$ cat config.mk
export PLATFORM = asap7
export DESIGN_NAME = uart_tx_engine_flat
export DESIGN_NICKNAME = d
export VERILOG_FILES = /design/src/rtl/uart_tx_engine_if.sv /design/src/rtl/uart_tx_engine.sv /design/src/flat_wrapper.sv
export SDC_FILE = /design/constraint.sdc
export NUM_CORES = 1
export LEC_CHECK = 0
export CAP_MARGIN = 5
export CORE_UTILIZATION = 51
export CORNER = WC
export CTS_BUF_LIST = BUFx8_ASAP7_75t_R
export DETAILED_ROUTE_END_ITERATION = 12
export DONT_BUFFER_PORTS = 1
export GPL_TIMING_DRIVEN = 0
export PLACE_DENSITY = 0.69
export SYNTH_ARGS = -nofsm -noshare
export SYNTH_HDL_FRONTEND = slang
export SYNTH_SLANG_ARGS = --single-unit
$ cat constraint.sdc
# times in ps, capacitances in fF
create_clock -name UARTCLK -period 900 [get_ports UARTCLK]
set_input_delay 90 -clock UARTCLK [delete_from_list [all_inputs] [get_ports UARTCLK]]
set_output_delay 90 -clock UARTCLK [all_outputs]
set_load 3 [all_outputs]
$ cat src/rtl/uart_tx_engine_if.sv
`default_nettype none
// ============================================================================
// Module   : uart_tx_engine_if
// Purpose  : Register-side bundle between the APB block and the TX engine.
// Revision : 1.0
// ============================================================================
interface uart_tx_engine_if #(
  parameter int DEPTH = 16,
  parameter int DIV_W = 16
);
  localparam int c_lvl_w = $clog2(DEPTH) + 1;

  logic               wr_en;
  logic [7:0]         wr_data;
  logic               uart_en;
  logic               fifo_en;
  logic [DIV_W-1:0]   brd;
  logic [1:0]         wlen;
  logic               pen;
  logic               eps;
  logic               sps;
  logic               stp2;
  logic               brk;
  logic               UARTTXD;
  logic               txff;
  logic               txfe;
  logic               busy;
  logic [c_lvl_w-1:0] tx_level;

  modport master (
    output wr_en, wr_data, uart_en, fifo_en, brd, wlen, pen, eps, sps, stp2, brk,
    input  UARTTXD, txff, txfe, busy, tx_level
  );

  modport slave (
    input  wr_en, wr_data, uart_en, fifo_en, brd, wlen, pen, eps, sps, stp2, brk,
    output UARTTXD, txff, txfe, busy, tx_level
  );
endinterface
`default_nettype wire

$ cat src/rtl/uart_tx_engine.sv
`default_nettype none
// ============================================================================
// Module   : uart_tx_engine
// Purpose  : PL011-style transmit FIFO, baud16 divider and frame serializer.
// Revision : 1.0
// ============================================================================
module uart_tx_engine #(
  parameter int DEPTH = 16,
  parameter int DIV_W = 16
) (
  input  logic            UARTCLK,
  input  logic            UARTRST,
  uart_tx_engine_if.slave bus
);
  localparam int c_ptr_w = $clog2(DEPTH);
  localparam int c_lvl_w = c_ptr_w + 1;
  localparam logic [c_lvl_w-1:0] c_cap_fifo = c_lvl_w'(DEPTH);
  localparam logic [c_lvl_w-1:0] c_cap_char = c_lvl_w'(1);

  localparam logic [2:0] c_idle   = 3'd0;
  localparam logic [2:0] c_start  = 3'd1;
  localparam logic [2:0] c_data   = 3'd2;
  localparam logic [2:0] c_parity = 3'd3;
  localparam logic [2:0] c_stop1  = 3'd4;
  localparam logic [2:0] c_stop2  = 3'd5;

  logic [7:0]         fifo_mem [DEPTH];
  logic [c_ptr_w-1:0] wr_ptr_q, wr_ptr_d, rd_ptr_q, rd_ptr_d;
  logic [c_lvl_w-1:0] level_q, level_d;
  logic               txff_q, txff_d, txfe_q, txfe_d, fifo_en_q;
  logic [2:0]         state_q, state_d;
  logic [DIV_W-1:0]   div_q, div_d;
  logic [3:0]         sub_q, sub_d;
  logic [2:0]         bit_cnt_q, bit_cnt_d, last_bit_q, last_bit_d;
  logic [7:0]         shift_q, shift_d;
  logic               pen_q, pen_d, stp2_q, stp2_d, par_q, par_d, txd_q, txd_d;
  logic               flush, start, push_ok, tick, bit_end, brd_zero;
  logic [7:0]         head_masked;

  // A change of fifo_en flushes the queue; pushes and pops are held off that cycle.
  always_comb begin
    brd_zero    = (bus.brd == '0);
    flush       = (bus.fifo_en != fifo_en_q);
    start       = (state_q == c_idle) && bus.uart_en && !txfe_q && !brd_zero && !flush;
    push_ok     = bus.wr_en && !flush && (!txff_q || start);
    head_masked = fifo_mem[rd_ptr_q] & (8'hFF >> (2'd3 - bus.wlen));
    wr_ptr_d    = wr_ptr_q;
    rd_ptr_d    = rd_ptr_q;
    level_d     = level_q;
    if (flush) begin
      wr_ptr_d = '0;
      rd_ptr_d = '0;
      level_d  = '0;
    end else begin
      if (push_ok) wr_ptr_d = wr_ptr_q + c_ptr_w'(1);
      if (start)   rd_ptr_d = rd_ptr_q + c_ptr_w'(1);
      level_d = level_q + c_lvl_w'(push_ok) - c_lvl_w'(start);
    end
    txfe_d = (level_d == '0);
    txff_d = (level_d == (bus.fifo_en ? c_cap_fifo : c_cap_char));
  end

  always_comb begin
    state_d    = state_q;
    div_d      = div_q;
    sub_d      = sub_q;
    bit_cnt_d  = bit_cnt_q;
    last_bit_d = last_bit_q;
    shift_d    = shift_q;
    pen_d      = pen_q;
    stp2_d     = stp2_q;
    par_d      = par_q;
    txd_d      = txd_q;
    bit_end    = 1'b0;
    tick       = !brd_zero && (div_q >= (bus.brd - DIV_W'(1)));

    // 16 divider ticks make one bit period; a zero divisor freezes the frame.
    if (start) begin
      div_d = '0;
      sub_d = '0;
    end else if ((state_q != c_idle) && !brd_zero) begin
      if (tick) begin
        div_d   = '0;
        sub_d   = sub_q + 4'd1;
        bit_end = (sub_q == 4'hF);
      end else begin
        div_d = div_q + DIV_W'(1);
      end
    end

    case (state_q)
      c_idle: begin
        if (start) begin
          state_d    = c_start;
          shift_d    = head_masked;
          last_bit_d = {1'b0, bus.wlen} + 3'd4;
          pen_d      = bus.pen;
          stp2_d     = bus.stp2;
          par_d      = bus.sps ? ~bus.eps : (bus.eps ? ^head_masked : ~^head_masked);
          txd_d      = 1'b0;
        end
      end
      c_start: begin
        if (bit_end) begin
          state_d   = c_data;
          bit_cnt_d = '0;
          txd_d     = shift_q[0];
        end
      end
      c_data: begin
        if (bit_end) begin
          if (bit_cnt_q == last_bit_q) begin
            state_d = pen_q ? c_parity : c_stop1;
            txd_d   = pen_q ? par_q : 1'b1;
          end else begin
            bit_cnt_d = bit_cnt_q + 3'd1;
            shift_d   = shift_q >> 1;
            txd_d     = shift_q[1];
          end
        end
      end
      c_parity: begin
        if (bit_end) begin
          state_d = c_stop1;
          txd_d   = 1'b1;
        end
      end
      c_stop1: begin
        if (bit_end) begin
          state_d = stp2_q ? c_stop2 : c_idle;
          txd_d   = 1'b1;
        end
      end
      c_stop2: begin
        if (bit_end) begin
          state_d = c_idle;
          txd_d   = 1'b1;
        end
      end
      default: begin
        state_d = c_idle;
        txd_d   = 1'b1;
      end
    endcase
  end

  always_ff @(posedge UARTCLK or posedge UARTRST) begin
    if (UARTRST) begin
      wr_ptr_q   <= '0;
      rd_ptr_q   <= '0;
      level_q    <= '0;
      txff_q     <= 1'b0;
      txfe_q     <= 1'b1;
      fifo_en_q  <= 1'b0;
      state_q    <= c_idle;
      div_q      <= '0;
      sub_q      <= '0;
      bit_cnt_q  <= '0;
      last_bit_q <= '0;
      shift_q    <= '0;
      pen_q      <= 1'b0;
      stp2_q     <= 1'b0;
      par_q      <= 1'b0;
      txd_q      <= 1'b1;
    end else begin
      wr_ptr_q   <= wr_ptr_d;
      rd_ptr_q   <= rd_ptr_d;
      level_q    <= level_d;
      txff_q     <= txff_d;
      txfe_q     <= txfe_d;
      fifo_en_q  <= bus.fifo_en;
      state_q    <= state_d;
      div_q      <= div_d;
      sub_q      <= sub_d;
      bit_cnt_q  <= bit_cnt_d;
      last_bit_q <= last_bit_d;
      shift_q    <= shift_d;
      pen_q      <= pen_d;
      stp2_q     <= stp2_d;
      par_q      <= par_d;
      txd_q      <= txd_d;
    end
  end

  always_ff @(posedge UARTCLK) begin
    if (push_ok) fifo_mem[wr_ptr_q] <= bus.wr_data;
  end

  assign bus.UARTTXD  = txd_q & ~bus.brk;
  assign bus.txff     = txff_q;
  assign bus.txfe     = txfe_q;
  assign bus.busy     = ~txfe_q | (state_q != c_idle);
  assign bus.tx_level = level_q;
endmodule
`default_nettype wire

$ cat src/flat_wrapper.sv
// flat-port wrapper written by rule: the top's interface ports become plain ports
module uart_tx_engine_flat 
#(
  parameter int DEPTH = 16,
  parameter int DIV_W = 16
)
  (UARTCLK, UARTRST, bus_wr_en, bus_wr_data, bus_uart_en, bus_fifo_en, bus_brd, bus_wlen, bus_pen, bus_eps, bus_sps, bus_stp2, bus_brk, bus_UARTTXD, bus_txff, bus_txfe, bus_busy, bus_tx_level);
  uart_tx_engine_if #(.DEPTH(DEPTH), .DIV_W(DIV_W)) bus_i ();
  input  logic UARTCLK;
  input  logic UARTRST;
  input wire logic [$bits(bus_i.wr_en)-1:0] bus_wr_en;
  input wire logic [$bits(bus_i.wr_data)-1:0] bus_wr_data;
  input wire logic [$bits(bus_i.uart_en)-1:0] bus_uart_en;
  input wire logic [$bits(bus_i.fifo_en)-1:0] bus_fifo_en;
  input wire logic [$bits(bus_i.brd)-1:0] bus_brd;
  input wire logic [$bits(bus_i.wlen)-1:0] bus_wlen;
  input wire logic [$bits(bus_i.pen)-1:0] bus_pen;
  input wire logic [$bits(bus_i.eps)-1:0] bus_eps;
  input wire logic [$bits(bus_i.sps)-1:0] bus_sps;
  input wire logic [$bits(bus_i.stp2)-1:0] bus_stp2;
  input wire logic [$bits(bus_i.brk)-1:0] bus_brk;
  output wire logic [$bits(bus_i.UARTTXD)-1:0] bus_UARTTXD;
  output wire logic [$bits(bus_i.txff)-1:0] bus_txff;
  output wire logic [$bits(bus_i.txfe)-1:0] bus_txfe;
  output wire logic [$bits(bus_i.busy)-1:0] bus_busy;
  output wire logic [$bits(bus_i.tx_level)-1:0] bus_tx_level;
  assign bus_i.wr_en = bus_wr_en;
  assign bus_i.wr_data = bus_wr_data;
  assign bus_i.uart_en = bus_uart_en;
  assign bus_i.fifo_en = bus_fifo_en;
  assign bus_i.brd = bus_brd;
  assign bus_i.wlen = bus_wlen;
  assign bus_i.pen = bus_pen;
  assign bus_i.eps = bus_eps;
  assign bus_i.sps = bus_sps;
  assign bus_i.stp2 = bus_stp2;
  assign bus_i.brk = bus_brk;
  assign bus_UARTTXD = bus_i.UARTTXD;
  assign bus_txff = bus_i.txff;
  assign bus_txfe = bus_i.txfe;
  assign bus_busy = bus_i.busy;
  assign bus_tx_level = bus_i.tx_level;
  uart_tx_engine #(.DEPTH(DEPTH), .DIV_W(DIV_W)) u_core (.UARTCLK(UARTCLK), .UARTRST(UARTRST), .bus(bus_i));
endmodule
After elaboration in Yosys (flattened, before gate mapping)
Memories as Yosys holds them, arrays and structs flattened.
Index checks and enable logic that the tools add are counted.
{"block": "op_classes", "n_lt_le_gt_ge": 1, "n_reduce_logical": 32, "mul": 0, "div_mod_pow": 0, "eq_ne": 18, "n_shift": 1, "n_mux": 43, "n_addsub": 10, "bitwise": 6}
{"cell": "16-bit 2-to-1 mux", "n": 3}
{"cell": "3-bit 2-to-1 mux", "n": 11}
{"cell": "4-bit 2-to-1 mux", "n": 7}
{"cell": "8-bit 2-to-1 mux", "n": 3}
{"cell": "3-bit one-hot mux with 6 select lines", "n": 1}
{"cell": "16-bit by 1-bit adder with 16-bit output, second input constant", "n": 1}
{"cell": "16-bit greater-or-equal comparator", "n": 1}
{"cell": "16-bit zero test", "n": 1}
{"cell": "2-bit by 1-bit != test with 1-bit output, second input constant", "n": 8}
{"cell": "8-bit one-hot mux with 2 select lines", "n": 1}
{"cell": "16-bit by 1-bit subtractor with 16-bit output, second input constant", "n": 1}
{"cell": "1-bit 2-to-1 mux", "n": 13}
{"cell": "4-bit by 1-bit adder with 4-bit output, second input constant", "n": 3}
{"cell": "4-bit AND reduction", "n": 3}
{"cell": "2-bit nonzero test", "n": 6}
{"cell": "5-bit 2-to-1 mux", "n": 2}
{"cell": "8-bit AND", "n": 1}
{"cell": "1-bit logical AND", "n": 8}
{"cell": "8-bit XNOR reduction", "n": 1}
{"cell": "8-bit XOR reduction", "n": 1}
{"cell": "8-bit by 2-bit right shift with 8-bit output, first input constant", "n": 1}
{"cell": "7-bit AND reduction", "n": 1}
{"cell": "3-bit by 2-bit equality test with 1-bit output, second input constant", "n": 2}
{"cell": "3-bit equality test, second input constant", "n": 2}
{"cell": "23 further kinds", "n": 29}
{"block": "totals", "rom_bits": 0, "out_inout_bits": 9, "in_bits": 36, "latchBits": 0, "mem_count": 1, "mem_bits_rw": 128, "wordCells": 128, "reg_bits": 57}
{"memory": "u_core.fifo_mem", "depth": 16, "width": 8, "read_ports": 1, "rd_ports_with_merged_regs": 0, "write_ports": 1, "line_no": "uart_tx_engine.sv:27", "text": "logic [7:0] fifo_mem [DEPTH];"}

Depth between registers and ports, before layout
Gate-level depths: netlist of run 1.
{"block": "depth", "depth_word": 11, "depth_mapped": 17, "mapped_depth_nobuf": 14}

Worst setup path after synthesis of run 1
Ideal clock, no wire load.
{"block": "synth_path", "path_kind": "input-to-reg", "startpoint": "in bus_brd[4]", "endpoint": "reg u_core.txff_q, in the netlist u_core.bus.txff", "setup_slack_ps": 104.6, "t_arrival_ps": 761.3, "n_path_buf": 3, "required_ps": 866.0, "path_stages": 16, "setup_ps": 34.0, "path_cell_list": "OR5x1 -> BUFx3 -> OR3x1 -> BUFx3 -> OA21x2 -> BUFx2 -> XNOR2x2 -> AND3x1 -> FAx1 -> OR4x1 -> AND2x2 -> XNOR2x2 -> NOR2x1 -> OR3x1 -> INVx1 -> OA21x2"}
{"block": "synth_between", "elab_chain_len": 10}
{"item": "from (decl)", "line_no": "flat_wrapper.sv:15", "text": "input wire logic [$bits(bus_i.brd)-1:0] bus_brd;"}
{"item": "16-bit zero test (*)", "line_no": "uart_tx_engine.sv:42", "text": "brd_zero = (bus.brd == '0);"}
{"item": "1-bit zero test (*)", "line_no": "uart_tx_engine.sv:44", "text": "start = (state_q == c_idle) && bus.uart_en && !txfe_q && !brd_zero && !flush;"}
{"item": "1-bit logical AND (*) (2 in series)", "line_no": "uart_tx_engine.sv:44"}
{"item": "1-bit logical OR", "line_no": "uart_tx_engine.sv:45", "text": "push_ok = bus.wr_en && !flush && (!txff_q || start);"}
{"item": "1-bit logical AND", "line_no": "uart_tx_engine.sv:45"}
{"item": "5-bit by 1-bit adder with 5-bit output", "line_no": "uart_tx_engine.sv:57", "text": "level_d = level_q + c_lvl_w'(push_ok) - c_lvl_w'(start);"}
{"item": "5-bit by 1-bit subtractor with 5-bit output (*)", "line_no": "uart_tx_engine.sv:57"}
{"item": "5-bit 2-to-1 mux (*)", "line_no": "uart_tx_engine.sv:50", "text": "if (flush) begin"}
{"item": "named net u_core.level_d[4]", "line_no": "uart_tx_engine.sv:29", "text": "logic [c_lvl_w-1:0] level_q, level_d;"}
{"item": "5-bit equality test (*)", "line_no": "uart_tx_engine.sv:60", "text": "txff_d = (level_d == (bus.fifo_en ? c_cap_fifo : c_cap_char));"}
{"item": "named net u_core.txff_d", "line_no": "uart_tx_engine.sv:30", "text": "logic txff_q, txff_d, txfe_q, txfe_d, fifo_en_q;"}
{"item": "to (signal assigned)", "line_no": "uart_tx_engine.sv:169", "text": "txff_q <= txff_d;"}
{"item": "to (decl)", "line_no": "uart_tx_engine.sv:30"}
The timed path passes the listed nets; every way through them passes the cells marked *.
A chain may end at the register's enable or synchronous reset.

Worst setup path after layout of run 1
{"block": "layout_path", "startpoint": "reg u_core.state_q[0]", "endpoint": "reg u_core.txff_q, in the netlist u_core.bus.txff"}
{"block": "layout_between", "elab_chain_len": 11}
{"item": "from (decl)", "line_no": "uart_tx_engine.sv:31", "text": "logic [2:0] state_q, state_d;"}
{"item": "from (signal assigned)", "line_no": "uart_tx_engine.sv:155", "text": "state_q <= c_idle;"}
{"item": "from (signal assigned)", "line_no": "uart_tx_engine.sv:172", "text": "state_q <= state_d;"}
{"item": "3-bit zero test (*)", "line_no": "uart_tx_engine.sv:44"}
{"item": "1-bit logical AND (*) (4 in series)", "line_no": "uart_tx_engine.sv:44"}
{"item": "1-bit logical OR", "line_no": "uart_tx_engine.sv:45"}
{"item": "1-bit logical AND", "line_no": "uart_tx_engine.sv:45"}
{"item": "5-bit by 1-bit adder with 5-bit output", "line_no": "uart_tx_engine.sv:57"}
{"item": "5-bit by 1-bit subtractor with 5-bit output (*)", "line_no": "uart_tx_engine.sv:57"}
{"item": "5-bit 2-to-1 mux (*)", "line_no": "uart_tx_engine.sv:50"}
{"item": "named net u_core.level_d[4]", "line_no": "uart_tx_engine.sv:29"}
{"item": "5-bit equality test (*)", "line_no": "uart_tx_engine.sv:60"}
{"item": "named net u_core.txff_d", "line_no": "uart_tx_engine.sv:30"}
Marked as above.

==> impl_metrics.json, run 1 <==
{
  "p_per_area_mw_per_mm2": 3170,
  "ys_top_cells_by_count": "AO21x1, NOR2x1, DFFHQNx1",
  "synth_area_leaders": "DFFHQNx1, DFFASRHQNx1, AO21x1",
  "crit_buf_inv": 3,
  "hold_class": "in -> reg",
  "ant_nets": 0,
  "syn_avg_cell_area_um2": 0.131,
  "ys_ff_latch": 185,
  "min_period_ps": 829,
  "crit_required_ps": 964,
  "diodes": 0,
  "clk_pin_slew_worst_paths_ps": 32,
  "synth_top_area_cell": "DFFHQNx1",
  "vias": 10200,
  "drc_errors": 0,
  "cts_tree": "done",
  "cap_violations": 0,
  "grt_start_max_net_pins": 31,
  "ioPinCount": 45,
  "path_class": "reg -> reg",
  "place_inst": 1301,
  "grt_util_all_layers_pct": 10.4,
  "worstPathMaxFanout": 10,
  "rsz0062_at_grt": "false",
  "synth_most_common_cell": "AO21x1",
  "hold_viol": 0,
  "area_delta_synth_final_pct": 8.39,
  "synth_comb_area_leader": "simple AND/OR/NAND/NOR gates",
  "wl_per_cell_um": 2.29,
  "leakagePower_nw": 1890,
  "vias_per_cell": 7.60,
  "outcome": "finished clean",
  "end_kind": "flop",
  "die_y_um": 19.0,
  "root_buffer": "BUFx8",
  "dr.first_iter.drc_count": 181,
  "first_pass_iters": 4,
  "crit_family": "simple AND/OR/NAND/NOR gates",
  "initial_utilization_pct": 51.9,
  "place_area_um2": 153,
  "startpoint_type": "flop",
  "rr_worst_depth": 15,
  "cts_setup_buffers": 0,
  "yosysWarnings": 1,
  "critPathSlowestCell": "DFFASRHQNx1",
  "synth_top_cell_area_share_pct": 25.4,
  "syn_inst": 1120,
  "rows": 62,
  "worstPathCellList": "AND3x4, AND4x2, OA21x2, BUFx2, XNOR2x2, AND3x1, FAx1, AND4x1, INVx1, AND2x2, XNOR2x2, NOR2x1, OR3x1, INVx1, OA21x2",
  "place.gp.congestion": 0.589,
  "ys_types": 43,
  "crit_cells": 15,
  "min_path_cells": 3,
  "fin_cells": 1346,
  "cts_inserted_buffers": 17,
  "grt_pass1_wl_mm": 4.72,
  "final_area_um2": 159,
  "nets": 1248,
  "tightest_slew_ps": 144,
  "synthSimpleGateAreaFrac_pct": 25.3,
  "slowest_delay_ps": 129,
  "worstPathArrival_ps": 893,
  "cts_resized": 0,
  "slew_headroom_pct": 55.0,
  "holdWs_ps": 11.5,
  "fmax_mhz": 1210,
  "finalSetupViolCount": 0,
  "synth_compound_area_share_pct": 24.4,
  "die_area_um2": 360,
  "synth-xor-area-share_pct": 3.93,
  "synth-async-reset-ratio_pct": 30.8,
  "fin_worst_skew_ps": 9.18,
  "fin_crit_sh_pct": 92.1,
  "tns_ps": 0,
  "clock-sinks": 185,
  "numPortBuffers": 0,
  "ir_worst_vdd_uv": 1540,
  "holdBufCountCts": 13,
  "cts_buffer_depth": 2,
  "dpl.hpwl_mm": 2.23,
  "clk_latency_ps": 98,
  "grt_pass1_vias": 9095,
  "wirelength_mm": 3.09,
  "synthAdderAreaFrac_pct": 0.139,
  "h-tree-depth": 4,
  "maxSlewViolCount": 0,
  "die_w_um": 19.0,
  "ys.flop_type": "DFFHQNx1",
  "drive_gt1_share_pct": 27.7,
  "gr-total-overflow": 0,
  "rrSetupSlack_ps": 71,
  "core_um2": 283,
  "synth_area_um2": 147,
  "yosysSeqAreaShare_pct": 40.2
}
==> cells in the final DEF, fill, tap and decap left out, drive strengths merged, types with 6 or more instances in the layout <==
| cell type | synthesis | routed |
|---|---|---|
| AO21 | 176 | 176 |
| NOR2 | 136 | 136 |
| DFFHQN | 128 | 128 |
| BUF | 70 | 103 |
| INV | 84 | 94 |
| NAND2 | 79 | 79 |
| AND2 | 66 | 66 |
| DFFASRHQN | 57 | 57 |
| TIEHI | 1 | 57 |
| OA211 | 42 | 42 |
| OA21 | 41 | 41 |
| AND3 | 36 | 36 |
| OR3 | 35 | 35 |
| XNOR2 | 23 | 23 |
| OR2 | 16 | 16 |
| OAI21 | 14 | 14 |
| XOR2 | 13 | 13 |
| OR4 | 11 | 11 |
| AND4 | 11 | 11 |
| AOI22 | 10 | 10 |
| AOI21 | 7 | 7 |
| AOI211 | 7 | 7 |
| NOR3 | 7 | 7 |
| AO22 | 6 | 6 |
| OA33 | 6 | 6 |
==> worst paths after layout <==
check                                              start                               end
min in group asynchronous                        UARTRST      u_core.div_q[15]$_DFFE_PP0P_
max                        u_core.state_q[0]$_DFFE_PP0P_         u_core.bus.txff$_DFF_PP0_
min                                       bus_wr_data[2]  u_core.fifo_mem[15][2]$_DFFE_PP_
max reg2reg                u_core.state_q[0]$_DFFE_PP0P_         u_core.bus.txff$_DFF_PP0_
min reg2reg                u_core.shift_q[6]$_DFFE_PP0P_     u_core.shift_q[6]$_DFFE_PP0P_
max in group asynchronous                        UARTRST         u_core.bus.txfe$_DFF_PP1_
==> cell type report <==
cell class	instances	area (um2)
fill	1498	124
clock inverter	13	1.84
timing repair buffer	16	1.41
clock buffer	17	2.97
multi-input combinational	780	78.9
tie	57	2.49
buffer	70	5.21
sequential	185	58.9
tap	124	3.62
inverter	84	3.70
==> state kept, by name, indices dropped and copies added, names as in the netlist, 3 cells and up <==
register	cells
u_core.wr_ptr_q	4
u_core.div_q	16
u_core.bus.tx_level	5
u_core.last_bit_q	3
u_core.bit_cnt_q	3
u_core.sub_q	4
u_core.shift_q	8
u_core.rd_ptr_q	4
u_core.state_q	3
u_core.fifo_mem	128
==> worst reg2reg max path: stages, from the launching register on <==
cell         delay, ps
DFFASRHQNx1        129
AND3x4              67
AND4x2              67
OA21x2              48
BUFx2               67
XNOR2x2             76
AND3x1              33
FAx1                54
AND4x1              57
INVx1               13
AND2x2              30
XNOR2x2             45
NOR2x1              22
OR3x1               47
INVx1               14
OA21x2              30
==> per-layer routing <==
layer / up-vias / wire length, um / track usage, % / share of wire [%]
M7: - / 0 / 0 / 0
M1: 3942 / - / - / -
M5: 0 / 45 / 1.83 / 1.5
M6: 0 / 0 / 0 / 0
M4: 48 / 275 / 2.78 / 8.9
M3: 495 / 1580 / 22.1 / 51
M2: 5740 / 1190 / 23.7 / 39
==> logic make-up (layout without fill, tap and decap cells) <==
family / Yosys count / after routing
buffers and inverters: 154 / 200
xor gates and xnor gates: 36 / 36
and+or+nand+nor: 407 / 407
DFF: 185 / 185
AOI/OAI and AO/OA: 336 / 336
adders and majority gates: 1 / 1
other: 1 / 57
==> power by group <==
| group | internal, mW | leakage (nW) | switching, mW |
|---|---|---|---|
| Combinational | 0.0777 | 1260 | 0.0566 |
| Clock | 0.0565 | 75.7 | 0.0724 |
| Sequential | 0.219 | 548 | 0.0214 |
| Total | 0.353 | 1890 | 0.150 |
==> through the flow <==
stage	setup slack (ps)	power (mW)	utilization, %
6_report	70.8	0.505	56.2
5_1_grt	43.3	0.520	56.2
4_1_cts	69.4	0.505	56.2
3_5_place_dp	50.0	0.380	54.1
3_3_place_gp	53.4	0.378	54.0
2_1_floorplan	105	0.365	-
No activity file was read; power rests on OpenSTA's default activity.
==> run 2, diff against run 1 <==
--- a/config.mk
+++ b/config.mk
@@ -12,7 +12,7 @@
 export DETAILED_ROUTE_END_ITERATION = 12
 export DONT_BUFFER_PORTS = 1
 export GPL_TIMING_DRIVEN = 0
-export PLACE_DENSITY = 0.69
+export PLACE_DENSITY = 0.77
 export SYNTH_ARGS = -nofsm -noshare
 export SYNTH_HDL_FRONTEND = slang
 export SYNTH_SLANG_ARGS = --single-unit
==> constraint.sdc (replaced) <==
# times in ps, capacitances in fF
create_clock -name UARTCLK -period 900 [get_ports UARTCLK]
set_input_delay 0 -clock UARTCLK [delete_from_list [all_inputs] [get_ports UARTCLK]]
set_output_delay 0 -clock UARTCLK [all_outputs]
set_load 3 [all_outputs]
==> run 2 against run 1 <==
Net effect: fmax rose by 0.48%; worst setup slack improved by 3.9 ps; sequential power barely moved; register-to-register slack improved by 4 ps; critical path depth did not move; power rose by 5.2%; utilization rose by 2.4 points; routed wire length fell by 0.45%; global-route usage rose by 0.082 points; design area rose by 4.3%; cell count rose by 4.5%; critical path type unchanged.
==> impl_metrics.json, run 2 (synthesis results as in run 1) <==
{
  "finalSetupViolCount": 0,
  "seqCellArea_um2": 58.9,
  "fin_worst_skew_ps": 11.6,
  "die_area_um2": 360,
  "place_inst": 1302,
  "gr-total-overflow": 0,
  "cts_resized": 0,
  "clock-sinks": 185,
  "clk_latency_ps": 101,
  "dp_slack_ps": 82.2,
  "largestRegisters": "u_core.fifo_mem x128, u_core.div_q x16, u_core.shift_q x8",
  "ioPinCount": 45,
  "multiInputGateArea_um2": 78.9,
  "grt_pass1_vias": 9831,
  "m3_length_mm": 1.53,
  "crit_family": "simple AND/OR/NAND/NOR gates",
  "root_buffer": "BUFx8",
  "startpoint_type": "flop",
  "diodes": 0,
  "wl_per_cell_um": 2.18,
  "seq_power_share_pct": 45.3,
  "cap_violations": 0,
  "wl_m4_um": 319,
  "worstPathArrival_ps": 891,
  "place.gp.congestion": 0.579,
  "h-tree-depth": 4,
  "vias_per_cell": 7.45,
  "p_int_uw": 362,
  "wl_m2_mm": 1.17,
  "holdWs_ps": 3.58,
  "hold_viol": 0,
  "use_m3_pct": 21.4,
  "crit_buf_inv": 3,
  "cts_tree": "done",
  "slowest_delay_ps": 130,
  "busiest_layer": "M2",
  "grt_pass1_wl_mm": 4.89,
  "die_y_um": 19.0,
  "dpl.hpwl_mm": 2.22,
  "crit_required_ps": 966,
  "largest_register_ff_count": 128,
  "fin_crit_sh_pct": 91.7,
  "initial_utilization_pct": 51.9,
  "tns_ps": 0,
  "end_kind": "flop",
  "ir_worst_vdd_uv": 1230,
  "die_w_um": 19.0,
  "hold_class": "in -> reg",
  "maxSlewViolCount": 0,
  "cts_inserted_buffers": 17,
  "slew_headroom_pct": 58.9,
  "rows": 62,
  "p_comb_share_pct": 26.3,
  "nets": 1307,
  "outcome": "finished clean",
  "use_m2_pct": 24.7,
  "ant_nets": 0,
  "switching_power_uw": 167,
  "tightest_slew_ps": 131,
  "fmax_mhz": 1210,
  "critPathSlowestCell": "DFFASRHQNx1",
  "wirelength_mm": 3.07,
  "fin_cells": 1407,
  "drc_errors": 0,
  "vias": 10500,
  "core_um2": 283,
  "clkPwrFrac_pct": 28.5,
  "grt_util_all_layers_pct": 10.5,
  "use_m4_pct": 2.75,
  "drive_gt1_share_pct": 31.2,
  "rsz0062_at_grt": "false",
  "p_per_area_mw_per_mm2": 3200,
  "sw_frac_of_total_pct": 31.4,
  "final_common_cell": "AO21x1",
  "numPortBuffers": 0,
  "leakagePower_nw": 1980,
  "area_delta_synth_final_pct": 13.0,
  "worstPathCellList": "AND3x4, AND4x2, OA21x2, BUFx2, XNOR2x2, AND3x1, FAx1, AND4x1, INVx1, AND2x2, XNOR2x2, NOR2x1, OR3x1, INVx1, OA21x2",
  "dr.first_iter.drc_count": 329,
  "path_class": "reg -> reg",
  "min_period_ps": 825,
  "largest_register": "u_core.fifo_mem",
  "worst_slack_ps": 74.7,
  "cts_buffer_depth": 2,
  "final_cell_mix": "AO21x1, BUFx2, NOR2x1, DFFHQNx1, INVx1",
  "first_pass_iters": 4,
  "fill_cells": 1400,
  "clk_pin_slew_worst_paths_ps": 33,
  "worstPathMaxFanout": 10,
  "grt_start_max_net_pins": 27
}
## run 2: cell types whose count changed in the layout (fill, tap and decap cells not counted), moves of 2 or more
cell          previous run  this run
CKINVDCx5p33             2         0
INVx11                   0         2
INVx3                    3         1
CKINVDCx8                0         5
INVx6                    2         0
BUFx2                   79       137
## run 2: timing repair
item,in CTS,in global routing
endpoints found under the hold margin,203,6
setup buffers,0,0
hold buffers,71,2
## run 2: area by class of cell
type	count	area share, %
buffer	70	3.14
clock buffer	17	1.79
clock inverter	15	2.47
inverter	84	2.23
multi-input combinational	780	47.6
sequential	185	35.5
tap	124	2.18
tie	57	1.50
timing repair buffer	75	3.59
## run 2: final timing paths
path / slack [ps] / to / depth (start not counted) / from
min in group asynchronous: 18 / u_core.bus.tx_level[4]$_DFF_PP0_ / 6 / UARTRST
max in group asynchronous: 766 / u_core.txd_q$_DFFE_PP1P_ / 7 / UARTRST
worst min-delay path: 4 / u_core.fifo_mem[10][1]$_DFFE_PP_ / 4 / bus_wr_data[1]
worst max-delay path: 75 / u_core.bus.txff$_DFF_PP0_ / 15 / u_core.state_q[0]$_DFFE_PP0P_
worst min register to register: 86 / u_core.shift_q[6]$_DFFE_PP0P_ / 1 / u_core.shift_q[6]$_DFFE_PP0P_
worst max register to register: 75 / u_core.bus.txff$_DFF_PP0_ / 15 / u_core.state_q[0]$_DFFE_PP0P_
## run 2: stage by stage
| stage | cell area, um2 | power (mW) | utilization, % |
|---|---|---|---|
| 2_1_floorplan | 149 | 0.365 | - |
| 3_3_place_gp | 153 | 0.378 | 54.0 |
| 3_5_place_dp | 154 | 0.380 | 54.3 |
| 4_1_cts | 166 | 0.532 | 58.6 |
| 5_1_grt | 166 | 0.547 | 58.6 |
| 6_report | 166 | 0.531 | 58.6 |
## run 2: routing by layer
layer	part of all wire [%]	vias up
M5	1.8	0
M6	0	0
M7	0	-
M4	10	63
M2	38	5774
M1	-	4062
M3	50	588
## run 2: power groups by stage
stage	clock (mW)	sequential [mW]	combinational [mW]
floorplan	0	0.244	0.121
global placement	0	0.247	0.131
detailed placement	0	0.247	0.133
CTS	0.152	0.241	0.139
global route	0.158	0.242	0.147
finish	0.151	0.241	0.140
## run 2: worst reg2reg max path: stages, from the launching register on
cell	delay, ps
DFFASRHQNx1	130
AND3x4	66
AND4x2	67
OA21x2	47
BUFx2	64
XNOR2x2	74
AND3x1	33
FAx1	54
AND4x1	58
INVx1	13
AND2x2	30
XNOR2x2	45
NOR2x1	22
OR3x1	47
INVx1	14
OA21x2	30
==> run 3, diff against run 2 <==
--- a/config.mk
+++ b/config.mk
@@ -8,7 +8,6 @@
 export CAP_MARGIN = 5
 export CORE_UTILIZATION = 51
 export CORNER = WC
-export CTS_BUF_LIST = BUFx8_ASAP7_75t_R
 export DETAILED_ROUTE_END_ITERATION = 12
 export DONT_BUFFER_PORTS = 1
 export GPL_TIMING_DRIVEN = 0
==> run 3 against run 2 <==
Net effect: first-iteration DRC count down 5.5%; sequential share of layout area decreased by 0.73 points; sequential power hardly changed; die area stayed put; critical path depth up 1; utilization increased by 1.2 points; critical path type unchanged; power is 6.2% higher; highest routed layer is now M6; combinational power about the same; non-clock buffer count rose by 33; critical endpoint unchanged.
==> impl_metrics.json, run 3 (synthesis results as in run 1) <==
{
  "clk_pin_slew_worst_paths_ps": 30,
  "finalSetupViolCount": 0,
  "largestRegisters": "u_core.fifo_mem x128, u_core.div_q x16, u_core.shift_q x8",
  "die_area_um2": 360,
  "worstPathMaxFanout": 10,
  "die_w_um": 19.0,
  "vias": 10700,
  "holdWs_ps": 5.92,
  "final_common_cell": "AO21x1",
  "rows": 62,
  "largest_register_ff_count": 128,
  "cts_inserted_buffers": 17,
  "hold_viol": 0,
  "drive_gt1_share_pct": 32.9,
  "root_buffer": "BUFx4",
  "end_kind": "flop",
  "numPortBuffers": 0,
  "grt_util_all_layers_pct": 10.5,
  "gr-total-overflow": 0,
  "final_cell_mix": "AO21x1, BUFx2, NOR2x1, DFFHQNx1, INVx1",
  "fin_worst_skew_ps": 10.8,
  "fin_crit_sh_pct": 94.9,
  "cap_violations": 0,
  "wl_m2_mm": 1.18,
  "fill_cells": 1380,
  "area_delta_synth_final_pct": 15.4,
  "leakagePower_nw": 2060,
  "tightest_slew_ps": 129,
  "outcome": "finished clean",
  "tns_ps": 0,
  "path_class": "reg -> reg",
  "largest_register": "u_core.fifo_mem",
  "place.gp.congestion": 0.579,
  "cts_tree": "done",
  "worstPathArrival_ps": 949,
  "dpl.hpwl_mm": 2.22,
  "initial_utilization_pct": 51.9,
  "h-tree-depth": 4,
  "crit_required_ps": 995,
  "min_period_ps": 854,
  "hold_class": "in -> reg",
  "ioPinCount": 45,
  "first_pass_iters": 4,
  "maxSlewViolCount": 0,
  "nets": 1340,
  "clock-sinks": 185,
  "seqCellArea_um2": 58.9,
  "ant_nets": 0,
  "slew_headroom_pct": 59.7,
  "grt_pass1_wl_mm": 4.92,
  "grt_start_max_net_pins": 27,
  "rsz0062_at_grt": "false",
  "grt_pass1_vias": 9974,
  "dr.first_iter.drc_count": 311,
  "die_y_um": 19.0,
  "wl_per_cell_um": 2.14,
  "cts_buffer_depth": 2,
  "vias_per_cell": 7.40,
  "diodes": 0,
  "multiInputGateArea_um2": 78.9,
  "core_um2": 283,
  "power_uw": 564,
  "wl_m4_um": 310,
  "ir_worst_vdd_uv": 1240,
  "m3_length_mm": 1.53,
  "p_per_area_mw_per_mm2": 3330,
  "drc_errors": 0,
  "wirelength_mm": 3.08,
  "fmax_mhz": 1170,
  "startpoint_type": "flop",
  "clk_latency_ps": 132
}
==> run 3: changes by cell type in the layout (fill, tap and decap cells not counted), sizes merged <==
cell  previous run  this run
INV             89        87
BUF            162       197
==> run 3: cell type report <==
| type | instances | share of cell area, % |
|---|---|---|
| clock buffers | 19 | 2.50 |
| flip-flops and latches | 185 | 34.8 |
| clock inverters | 13 | 2.32 |
| inverters | 84 | 2.19 |
| plain buffers | 70 | 3.07 |
| tie cells | 57 | 1.47 |
| well taps | 124 | 2.13 |
| multi-input cells | 780 | 46.6 |
| repair buffers | 108 | 4.94 |
==> run 3: through the flow <==
| step | instance area (um2) | std cells | setup WS [ps] | utilization [%] |
|---|---|---|---|---|
| after global routing | 169 | 1440 | 19.1 | 59.9 |
| after global placement | 153 | 1300 | 87.0 | 54.0 |
| after detailed placement | 154 | 1302 | 82.2 | 54.3 |
| final | 169 | 1440 | 46.1 | 59.9 |
| after CTS | 169 | 1439 | 52.6 | 59.8 |
| after floorplan | 149 | 1176 | 140 | - |
==> run 3: repair_timing <==
action / CTS / global route
endpoints found under the hold margin: 215 / 1
setup buffers: 0 / 0
gates resized for setup: 0 / 0
hold buffers: 105 / 1
==> run 3: metal layers <==
layer	vias to the layer above	global-route usage, %	part of all wire, %
M1	4128	-	-
M2	5833	25.3	38
M3	622	21.4	50
M4	67	2.26	10
M5	2	2.00	1.9
M6	0	0	0.032
M7	-	0	0
==> run 3: path summary, 6_finish.rpt <==
kind | end | slack [ps] | cells past startpoint | from
min in group asynchronous | u_core.div_q[5]$_DFFE_PP0P_ | 17 | 7 | UARTRST
worst max-delay path | u_core.bus.txff$_DFF_PP0_ | 46 | 16 | u_core.state_q[0]$_DFFE_PP0P_
worst max register to register | u_core.bus.txff$_DFF_PP0_ | 46 | 16 | u_core.state_q[0]$_DFFE_PP0P_
worst min-delay path | u_core.fifo_mem[15][5]$_DFFE_PP_ | 6 | 5 | bus_wr_data[5]
max in group asynchronous | u_core.txd_q$_DFFE_PP1P_ | 818 | 7 | UARTRST
worst min register to register | u_core.shift_q[6]$_DFFE_PP0P_ | 85 | 1 | u_core.shift_q[6]$_DFFE_PP0P_
==> run 3: report_power, final <==
group          switching [mW]  internal [mW]
logic                  0.0585         0.0820
registers              0.0218          0.218
clock network          0.0899         0.0914
total                   0.170          0.392
==> run 3: worst max-delay path: stages, from the launching register on <==
cell and delay (ps):
DFFASRHQNx1 130, AND3x4 66, AND4x2 63, OA21x2 46
BUFx2 64, XNOR2x2 73, AND3x1 33, FAx1 54
AND4x1 58, INVx1 13, AND2x2 30, XNOR2x2 42
NOR2x1 24, AND3x1 40, BUFx2 26, OA21x2 29
BUFx2 25
